### src/rtl/axis_adc_average.sv
// ---------------------------------------------------------------------------
// axis_adc_average
//
// Boxcar decimator for the free-running ADC sample stream. Sums N consecutive
// signed samples and emits one full-width sum per window on an AXI4-Stream
// master. The input side never stalls: a finished sum that cannot be loaded
// into the output register (previous sum still waiting on tready) is dropped.
//
// Ports:
//   aclk           system clock, rising edge
//   areset         synchronous reset, active-high
//   cfg_data       decimation ratio N (unsigned), 0 = disabled
//   s_axis_tdata   signed ADC sample (already sign-extended upstream)
//   s_axis_tvalid  sample valid
//   s_axis_tready  always 1
//   m_axis_tdata   signed window sum
//   m_axis_tvalid  window sum valid
//   m_axis_tready  downstream ready
//   sts_data       dropped-sum counter (zero unless the macro below is set)
//
// Build option:
//   AXIS_ADC_AVERAGE_DROP_CNT_EN  enables the saturating 32-bit drop counter
//                                 on sts_data; otherwise sts_data is tied 0.
//
// ACC_WIDTH must be >= AXIS_TDATA_WIDTH + CNTR_WIDTH so a full window of
// extreme samples can never wrap the accumulator.
//
// State table:
//   state | meaning
//   IDLE  | cfg_data == 0 seen; samples ignored, waiting for a ratio
//   ACCUM | summing samples of the current window of N_q samples
// ---------------------------------------------------------------------------
module axis_adc_average #(
    parameter int AXIS_TDATA_WIDTH = 16,
    parameter int CNTR_WIDTH       = 16,
    parameter int ACC_WIDTH        = 32
) (
    input  logic                        aclk,
    input  logic                        areset,
    input  logic [CNTR_WIDTH-1:0]       cfg_data,
    input  logic [AXIS_TDATA_WIDTH-1:0] s_axis_tdata,
    input  logic                        s_axis_tvalid,
    output logic                        s_axis_tready,
    output logic [ACC_WIDTH-1:0]        m_axis_tdata,
    output logic                        m_axis_tvalid,
    input  logic                        m_axis_tready,
    output logic [31:0]                 sts_data
);

    typedef enum logic [0:0] {
        IDLE  = 1'b0,
        ACCUM = 1'b1
    } state_t;

    localparam logic [CNTR_WIDTH-1:0] CNT_ONE = {{(CNTR_WIDTH-1){1'b0}}, 1'b1};

    state_t                state_q, state_d;
    logic [ACC_WIDTH-1:0]  acc_q, acc_d;
    logic [CNTR_WIDTH-1:0] cnt_q, cnt_d;
    logic [CNTR_WIDTH-1:0] n_q, n_d;
    logic [ACC_WIDTH-1:0]  tdata_q, tdata_d;
    logic                  tvalid_q, tvalid_d;

    logic [ACC_WIDTH-1:0]  sample_ext;
    logic [ACC_WIDTH-1:0]  win_sum;
    logic                  win_done;
    logic                  out_load;

    assign sample_ext = {{(ACC_WIDTH-AXIS_TDATA_WIDTH){s_axis_tdata[AXIS_TDATA_WIDTH-1]}},
                         s_axis_tdata};
    assign win_sum    = acc_q + sample_ext;

    // Window sequencing: accumulator, sample counter and latched ratio.
    always_comb begin
        state_d  = state_q;
        acc_d    = acc_q;
        cnt_d    = cnt_q;
        n_d      = n_q;
        win_done = 1'b0;

        case (state_q)
            IDLE: begin
                // The transition edge only latches N; any sample present
                // on this edge is not part of the new window.
                if (cfg_data != '0) begin
                    n_d     = cfg_data;
                    acc_d   = '0;
                    cnt_d   = '0;
                    state_d = ACCUM;
                end
            end
            ACCUM: begin
                if (s_axis_tvalid) begin
                    if (cnt_q == n_q - CNT_ONE) begin
                        win_done = 1'b1;
                        acc_d    = '0;
                        cnt_d    = '0;
                        // Ratio changes take effect only at window boundaries.
                        n_d      = cfg_data;
                        if (cfg_data == '0) begin
                            state_d = IDLE;
                        end
                    end else begin
                        acc_d = win_sum;
                        cnt_d = cnt_q + CNT_ONE;
                    end
                end
            end
            default: begin
                state_d = IDLE;
            end
        endcase
    end

    // Output register: a new sum may load when the register is empty or is
    // being emptied on this same edge; otherwise the new sum is lost.
    always_comb begin
        tdata_d  = tdata_q;
        tvalid_d = tvalid_q;
        out_load = win_done && (!tvalid_q || m_axis_tready);

        if (out_load) begin
            tdata_d  = win_sum;
            tvalid_d = 1'b1;
        end else if (tvalid_q && m_axis_tready) begin
            tvalid_d = 1'b0;
        end
    end

    always_ff @(posedge aclk) begin
        if (areset) begin
            state_q  <= IDLE;
            acc_q    <= '0;
            cnt_q    <= '0;
            n_q      <= '0;
            tdata_q  <= '0;
            tvalid_q <= 1'b0;
        end else begin
            state_q  <= state_d;
            acc_q    <= acc_d;
            cnt_q    <= cnt_d;
            n_q      <= n_d;
            tdata_q  <= tdata_d;
            tvalid_q <= tvalid_d;
        end
    end

`ifdef AXIS_ADC_AVERAGE_DROP_CNT_EN
    logic [31:0] drop_cnt_q, drop_cnt_d;
    logic        drop;

    assign drop = win_done && !out_load;

    // Saturating so a long-stalled consumer never sees the count wrap to 0.
    always_comb begin
        drop_cnt_d = drop_cnt_q;
        if (drop && (drop_cnt_q != 32'hFFFF_FFFF)) begin
            drop_cnt_d = drop_cnt_q + 32'd1;
        end
    end

    always_ff @(posedge aclk) begin
        if (areset) begin
            drop_cnt_q <= '0;
        end else begin
            drop_cnt_q <= drop_cnt_d;
        end
    end

    assign sts_data = drop_cnt_q;
`else
    assign sts_data = 32'd0;
`endif

    assign s_axis_tready = 1'b1;
    assign m_axis_tdata  = tdata_q;
    assign m_axis_tvalid = tvalid_q;

endmodule

### config.mk
export PLATFORM = ihp-sg13g2
export DESIGN_NAME = axis_adc_average
export DESIGN_NICKNAME = d
export VERILOG_FILES = /design/src/rtl/axis_adc_average.sv
export SDC_FILE = /design/constraint.sdc
export NUM_CORES = 1
export LEC_CHECK = 0
export BUFFER_PORTS_ARGS = -buffer_cell sg13g2_buf_2
export CORE_AREA = 17 17 171 174
export CTS_CLUSTER_DIAMETER = 60
export CTS_CLUSTER_SIZE = 7
export DETAILED_ROUTE_END_ITERATION = 12
export DIE_AREA = 0 0 188 191
export GPL_ROUTABILITY_DRIVEN = 0
export PLACE_DENSITY = 0.76
export REMOVE_ABC_BUFFERS = 1
export SLEW_MARGIN = 20
export SYNTH_ARGS = -nofsm -noshare
export SYNTH_HDL_FRONTEND = slang
export SYNTH_SLANG_ARGS = --single-unit
### constraint.sdc
create_clock -name aclk -period 2.6 [get_ports aclk]
set_input_delay 0.13 -clock aclk [delete_from_list [all_inputs] [get_ports aclk]]
set_output_delay 0.13 -clock aclk [all_outputs]
set_load 0.01 [all_outputs]
* Word level (Yosys, flattened, before mapping)
Index checks and enable logic that the tools add are counted.
W data, S select, Z words.
** Word-level totals
- Register bits :: 98
- Input port bits :: 36
- Output and inout bits :: 66
- Word-level logic and storage cells :: 45
** Cells by class
- $add $sub $neg :: 3
- Equal/unequal tests :: 4
- Muxes and demuxes :: 22
- Bitwise operators :: 1
- Reductions and logical operators :: 9
** Operators with widths (count)
- $mux W16 :: 6
- $mux W32 :: 3
- $pmux W16 S2 :: 2
- $pmux W32 S2 :: 1
- $add A32 B32 Y32 :: 1
- $add A16 B1 Y16 const B :: 1
- $eq A16 B16 Y1 :: 1
- $logic_not A16 Y1 :: 1
- $reduce_bool A16 Y1 :: 1
- $sub A16 B1 Y16 const B :: 1
- $mux W1 :: 9
- $ne A2 B2 Y1 const B :: 2
- $reduce_and A3 Y1 :: 1
- $logic_and A1 B1 Y1 :: 2
- $ne A2 B1 Y1 const B :: 1
- $pmux W1 S2 :: 1
- $reduce_and A2 Y1 :: 1
- $reduce_bool A2 Y1 :: 1
- $logic_not A1 Y1 :: 1
- $logic_or A1 B1 Y1 :: 1
- $not A1 Y1 :: 1

* Depth between registers and ports, before layout
Gate-level depths: netlist of the first run.
- Word-level depth :: 7
- Depth in mapped cells :: 14

* Worst setup path after synthesis of the first run
No wires, ideal clock.
- Path type :: reg2reg
- Start :: reg n_q[0]
- End :: reg n_q[6]
- Setup time :: 0.117 ns
- Arrival time :: 1.737 ns
- Data required time :: 2.483 ns
- Setup slack :: 0.746 ns
- Cell stages (with the launch flop) :: 14
- Clock period less this slack :: 1.854 ns
- Cell sequence :: dfrbpq_1 > buf_8 > nor4_2 > nand4_1 > mux2_1 > nor4_2 > nand4_1 > buf_4 > o21ai_1 > o21ai_1 > buf_4 > buf_4 > mux2_1 > and2_1
** Between the ends
- Cells in the longest elaborated chain, start to end :: 4
** RTL lines
- start: declaration :: RTL line 60 : logic [CNTR_WIDTH-1:0] n_q, n_d;
- start signal: assignment :: RTL line 142 : n_q <= n_d;
- $sub A16 B1 Y16 :: RTL line 94 : if (cnt_q == n_q - CNT_ONE) begin
- $eq A16 B16 Y1 :: RTL line 94
- $ne A2 B1 Y1 (no source line)
- $reduce_and A3 Y1 (no source line)
No other way between the ends.
A chain may end at the register's enable or synchronous reset.

* Worst setup path after layout of the first run
- Start :: reg n_q[0]
- End :: reg n_q[13]
Same word-level chain as after synthesis.

==> out/qor.txt, run 1 <==
run status -> finished, violations left
failing checks -> max-fanout violations
Net count, final -> 1093
Logic pwr share -> 13.0%
Port Buf Inserts -> 68
Rel. slew slack -> 83.67%
power density over the cells -> 283.3 mW/mm2
gr ovfl total -> 0
setup ws final -> 0.1877 ns
Arr. time, crit path -> 2.60 ns
CP cell instances -> nor4_2 > nand4_1 > xnor2_1 > and4_1 > nand4_1 > o21ai_1 > o21ai_1 > buf_1 > buf_1 > mux2_1 > and2_1
crit path max fanout -> 7
Synth top area share -> 37.52%
sequential area share after synthesis -> 37.52%
1st-iter DRT viols -> 462
cell family with the largest share of critical-path delay -> simple AND/OR/NAND/NOR gates
first-pass GRT wire length -> 39.21 mm
RSZ-0062 raised after global routing -> false
Post-synth top cells -> 98 x buf_1, 98 x dfrbpq_1, 72 x o21ai_1, 71 x nand2_1, 71 x nor2_1
post-synth top area cell -> dfrbpq_1
FF-to-FF End -> n_q[13]
synth top area cells -> dfrbpq_1 38%, buf_1 5.6%, o21ai_1 5.1%
R2R Path Start -> n_q[0]
antenna-violating nets left -> 0
WL per Instance -> 23.28 um
standard-cell row count -> 41
Final Hold Fails -> 0
die area -> 0.03591 mm2
share of cells above drive strength 1 -> 8.793%
Final period util -> 92.78%
Slew Limit Fails -> 0
DRC Markers -> 0
CTS max path bufs -> 2
synthesis-stage register bit count -> 98
max-cap viol count -> 0
via count -> 6296
Crit Path Category -> reg -> reg
CTS tree -> built
Final HPWL DP -> 19.74 mm
Clk Latency, worst-skew pair -> 0.31 ns
sequential share of power -> 52.8%
CP Depth -> 11
total negative setup slack -> 0 ns
Period minus WS final -> 2.412 ns
switching power -> 851.0 uW
Clock transition at path regs -> 0.03 ns
Req. time, crit path -> 2.79 ns
core area -> 0.02380 mm2
Metal3 wire length -> 10.76 mm
count of buffer and inverter cells on the critical path -> 2
Ys Warns -> 1
Tap Count -> 0
Internal -> 3290 uW
DRT Pass-1 Iters -> 5
R2R depth -> 11
class of the worst hold path -> in -> reg
CP endpoint kind -> flip-flop
crit-path max cell delay -> 0.33 ns
Least-Margin Pin Slew -> 0.4094 ns
vias in the first global route -> 6201
pin count of the biggest net entering global routing -> 17
ant diodes -> 0
Clock power frac -> 34.2%
CP startpoint -> n_q[0]
pre-CTS WS -> 0.1980 ns
top_reg_cell synth -> dfrbpq_1
slack of the worst reg-to-reg path -> 0.19 ns
max-fanout violation count -> 1
Sw Share -> 20.55%
antenna violations before repair -> 0
clk sinks -> 98
Metal2 Routed Length -> 13.40 mm
Worst Clk Skew -> 0.01594 ns
type of origin of the critical path -> flip-flop
Setup-failing EPs final -> 0
Unique masters post-synth -> 35
slowest CP cell -> nor4_2
IR drop worst, VDD -> 0.004618 V
die width -> 188 um
Mapped Area -> 0.01280 mm2
I/O Pins -> 102
filler cell count -> 1300
Worst Setup EP -> n_q[13]
CTS buffer count -> 17
Mapped Cells -> 901
WL Metal4 -> 717 um
Area Overhead vs Synth -> 14.25%
drt total wl -> 24.88 mm
die height -> 191 um
Vias/cell -> 5.890
Leak -> 0.6388 uW
Initial Utilization -> 53.76%
H-tree depth -> 4
Root Buffer -> buf_8
All-Layer GR Usage -> 9.266%
average cell area after synthesis -> 14.20 um2
f_max -> 0.4145 GHz
[logic make-up after synthesis]
logic type	count (synthesis)	share of synthesized area, %
simple gates	391	28.33
compound gates	175	13.61
buf+inv	139	8.578
flops	98	37.52
xor+xnor	62	7.033
mux	34	4.821
other cells	2	0.1134
[stage by stage]
stage               instance area [um2]  cells  power [uW]  utilization, %  hold slack (ns)
finish                            14620   1069        4142           61.42          0.09433
global route                      14620   1069        4293           61.42          0.07171
CTS                               14600   1067        4161           61.33          0.07600
detailed placement                13770   1036        2730           57.86           0.2791
global placement                  13770   1036        2722           57.86           0.2784
floorplan                         12760    913        2579               -           0.1827
[per-layer routing]
layer	track usage [%]	part of all wire [%]	vias to the layer above
Metal1	-	-	3331
Metal2	24.19	54	2814
Metal3	14.09	43	151
Metal4	0.07588	2.9	0
Metal5	0	0	-
[area by class of cell]
type / count / area, um2 / share of cell area (%)
clock buffers: 17 / 749.3 / 5.125
tie cells: 131 / 950.7 / 6.503
flip-flops and latches: 98 / 4801 / 32.84
multi-input cells: 662 / 6884 / 47.08
repair buffers: 125 / 1040 / 7.111
clock inverters: 14 / 76.20 / 0.5212
inverters: 22 / 119.8 / 0.8191
[layout by cell type, fill, tap and decap left out]
| master | Yosys | final |
|---|---|---|
| buf_16 | 0 | 16 |
| nand2b_1 | 22 | 22 |
| nand3b_1 | 12 | 12 |
| a21oi_1 | 52 | 52 |
| buf_4 | 4 | 1 |
| xor2_1 | 23 | 23 |
| nor3_1 | 25 | 25 |
| nor2_1 | 71 | 71 |
| tielo | 1 | 32 |
| and4_1 | 12 | 12 |
| a22oi_1 | 22 | 22 |
| buf_1 | 98 | 55 |
| inv_1 | 22 | 36 |
| nand3_1 | 49 | 49 |
| nor3_2 | 1 | 1 |
| and2_1 | 38 | 38 |
| nor2_2 | 1 | 1 |
| nand2_1 | 71 | 71 |
| tiehi | 1 | 99 |
| dfrbpq_1 | 98 | 98 |
| o21ai_1 | 72 | 72 |
| or2_1 | 9 | 9 |
| and3_1 | 6 | 6 |
| nor4_2 | 3 | 3 |
| nand4_1 | 23 | 23 |
| buf_2 | 10 | 69 |
| a21o_1 | 24 | 24 |
| or4_1 | 10 | 10 |
| nor2b_1 | 15 | 15 |
| mux2_1 | 34 | 34 |
| nand2_2 | 2 | 2 |
| a221oi_1 | 5 | 5 |
| xnor2_1 | 39 | 39 |
| or3_1 | 11 | 11 |
| nor4_1 | 10 | 10 |
| buf_8 | 5 | 1 |
[power by group through the flow]
stage          clock network [uW]  registers, uW  logic, uW
2_1_floorplan                   0           2190        393
3_3_place_gp                    0           2200        519
3_5_place_dp                    0           2210        525
4_1_cts                      1450           2190        528
5_1_grt                      1500           2190        597
6_report                     1420           2190        539
[worst min path at each step]
stage                           from                to  slack (ns)  cells past startpoint
finish                  cfg_data[11]           n_q[11]        0.09                      3
global route            cfg_data[11]           n_q[11]        0.07                      3
CTS                     cfg_data[11]           n_q[11]        0.08                      3
detailed placement  m_axis_tdata[17]  m_axis_tdata[17]        0.28                      2
global placement    m_axis_tdata[27]  m_axis_tdata[27]        0.28                      2
floorplan                     areset         acc_q[11]        0.18                      1
[registers in the layout, summed over array words and instances (netlist names)]
signal / flops
state_q: 1
n_q: 16
cnt_q: 16
m_axis_tdata: 32
m_axis_tvalid: 1
acc_q: 32
[repair_timing]
| item | CTS | global route |
|---|---|---|
| endpoints found under the setup margin | 0 | 12 |
| hold buffers | 0 | 0 |
| resized for setup | 0 | 0 |
| setup buffers | 0 | 2 |
[worst register-to-register path, stage delays in order, from the launching register on]
cell and delay [ns]:
dfrbpq_1 0.23, nor4_2 0.33, nand4_1 0.24, xnor2_1 0.11, and4_1 0.17, nand4_1 0.32
o21ai_1 0.22, o21ai_1 0.09, buf_1 0.15, buf_1 0.19, mux2_1 0.17, and2_1 0.09
Note: power is estimated with default switching activity, not from simulation.
==> run 2: changes to the inputs <==
--- a/config.mk
+++ b/config.mk
@@ -12,6 +12,7 @@
 export DETAILED_ROUTE_END_ITERATION = 12
 export DIE_AREA = 0 0 188 191
 export GPL_ROUTABILITY_DRIVEN = 0
+export MAX_ROUTING_LAYER = Metal4
 export PLACE_DENSITY = 0.76
 export REMOVE_ABC_BUFFERS = 1
 export SLEW_MARGIN = 20
==> run 2 against run 1 <==
  * The flow still finishes with violations (max-fanout violations)
  * Worst hold slack improved by 0.010 ns
  * Sequential share of layout area unchanged
  * Sequential power about the same
  * Clock-buffer cell count unchanged
  * Clock power about the same
==> out/qor.txt, run 2 (same netlist as run 1, synthesis figures left out) <==
share of cells above drive strength 1 -> 8.793% (unchanged)
crit-path max cell delay -> 0.32 ns (was 0.33 ns)
IR drop worst, VDD -> 0.004581 V (was 0.004618 V)
Final Hold Fails -> 0 (unchanged)
Hold Slack -> 0.1043 ns (was 0.09433 ns)
antenna violations before repair -> 0 (unchanged)
most frequent cells in the layout -> 99 x tiehi, 98 x dfrbpq_1, 72 x o21ai_1 (unchanged)
class of the worst hold path -> in -> reg (unchanged)
Req. time, crit path -> 2.78 ns (was 2.79 ns)
1st-iter DRT viols -> 451 (was 462)
Root Buffer -> buf_8 (unchanged)
DRT Pass-1 Iters -> 4 (was 5)
Area Overhead vs Synth -> 14.25% (unchanged)
failing checks -> max-fanout violations (unchanged)
I/O Pins -> 102 (unchanged)
count of buffer and inverter cells on the critical path -> 2 (unchanged)
CTS max path bufs -> 2 (unchanged)
slowest CP cell -> nor4_2 (unchanged)
ant diodes -> 0 (unchanged)
crit path max fanout -> 7 (unchanged)
f_max -> 0.4125 GHz (was 0.4145 GHz)
DRC Markers -> 0 (unchanged)
Crit Path Category -> reg -> reg (unchanged)
core area -> 0.02380 mm2 (unchanged)
Least-Margin Pin Slew -> 0.4216 ns (was 0.4094 ns)
die area -> 0.03591 mm2 (unchanged)
commonest non-fill, non-tap cell in the layout -> tiehi (unchanged)
pin count of the biggest net entering global routing -> 17 (unchanged)
total negative setup slack -> 0 ns (unchanged)
hold buffers post-CTS -> 0 (unchanged)
first-pass GRT wire length -> 39.34 mm (was 39.21 mm)
filler cell count -> 1300 (unchanged)
power density over the cells -> 283.1 mW/mm2 (was 283.3 mW/mm2)
clk sinks -> 98 (unchanged)
die height -> 191 um (unchanged)
RSZ-0062 raised after global routing -> false (unchanged)
Leak -> 0.6388 uW (unchanged)
standard-cell row count -> 41 (unchanged)
Period minus WS final -> 2.424 ns (was 2.412 ns)
antenna-violating nets left -> 0 (unchanged)
vias in the first global route -> 6234 (was 6201)
Net count, final -> 1093 (unchanged)
Metal2 Routed Length -> 13.01 mm (was 13.40 mm)
Worst Clk Skew -> 0.005390 ns (was 0.01594 ns)
die width -> 188 um (unchanged)
run status -> finished, violations left (unchanged)
CTS buffer count -> 17 (unchanged)
fin util -> 61.42% (unchanged)
Slew Limit Fails -> 0 (unchanged)
Tap Count -> 0 (unchanged)
type of origin of the critical path -> flip-flop (unchanged)
Clk Latency, worst-skew pair -> 0.30 ns (was 0.31 ns)
All-Layer GR Usage -> 12.92% (was 9.266%)
Port Buf Inserts -> 68 (unchanged)
Metal3 wire length -> 10.72 mm (was 10.76 mm)
WL Metal4 -> 1.035 mm (was 717 um)
via count -> 6259 (was 6296)
Clock transition at path regs -> 0.03 ns (about the same)
max-cap viol count -> 0 (unchanged)
CP cell instances -> nor4_2 > nand4_1 > xnor2_1 > and4_1 > nand4_1 > o21ai_1 > o21ai_1 > buf_1 > buf_1 > mux2_1 > and2_1 (unchanged)
CP endpoint kind -> flip-flop (unchanged)
Arr. time, crit path -> 2.60 ns (about the same)
drt total wl -> 24.77 mm (was 24.88 mm)
PostCTS Resize Cnt -> 0 (unchanged)
Rel. slew slack -> 83.19% (was 83.67%)
WL per Instance -> 23.17 um (was 23.28 um)
CTS tree -> built (unchanged)
max-fanout violation count -> 1 (unchanged)
Final period util -> 93.23% (was 92.78%)
Initial Utilization -> 53.76% (unchanged)
cell family with the largest share of critical-path delay -> simple AND/OR/NAND/NOR gates (unchanged)
H-tree depth -> 4 (unchanged)
Vias/cell -> 5.855 (was 5.890)
Setup-failing EPs final -> 0 (unchanged)
Final HPWL DP -> 19.74 mm (unchanged)
gr ovfl total -> 0 (unchanged)
run 2: metal layers:
layer | vias up | track usage [%] | share of wire (%)
Metal1 | 3336 | - | -
Metal2 | 2785 | 24.13 | 53
Metal3 | 138 | 14.16 | 43
Metal4 | 0 | 0.07588 | 4.2
Metal5 | - | - | 0
run 2: what timing repair did:
| item | 4_1_cts | 5_1_grt |
|---|---|---|
| setup buffers | 0 | 2 |
| setup endpoints to repair | 0 | 12 |
| endpoints found under the hold margin | 0 | 0 |
run 2: worst paths after layout:
| check | startpoint | to | slack, ns | cells past startpoint |
|---|---|---|---|---|
| hold / removal | cfg_data[11] | n_q[11] | 0.10 | 3 |
| setup / recovery | n_q[0] | n_q[13] | 0.18 | 11 |
| hold reg to reg | m_axis_tdata[17] | m_axis_tdata[17] | 0.28 | 2 |
| setup reg to reg | n_q[0] | n_q[13] | 0.18 | 11 |
run 2: where the power goes:
group	internal, uW	switching, uW
registers	2120	61.0
logic	228	310
clock network	937	478
total	3290	849
run 2: metrics by stage:
stage / total power, uW / setup slack (ns) / instance area (um2) / std cells
after global placement: 2722 / 0.2619 / 13770 / 1036
after detailed placement: 2730 / 0.1980 / 13770 / 1036
final: 4140 / 0.1760 / 14620 / 1069
after global routing: 4294 / 0.02945 / 14620 / 1069
after floorplan: 2579 / 0.2063 / 12760 / 913
after CTS: 4161 / 0.1674 / 14600 / 1067
run 2: area by class of cell:
class                           count  area (um2)  share of cell area, %
Clock buffer                       17       749.3                  5.125
Clock inverter                     14       76.20                 0.5212
Inverter                           22       119.8                 0.8191
Multi-Input combinational cell    662        6884                  47.08
Sequential cell                    98        4801                  32.84
Tie cell                          131       950.7                  6.503
Timing Repair Buffer              125        1040                  7.111
run 2: tightest hold or removal path, cell delays in order:
cell and delay, ns:
buf_2 0.06, mux2_1 0.11, and2_1 0.07
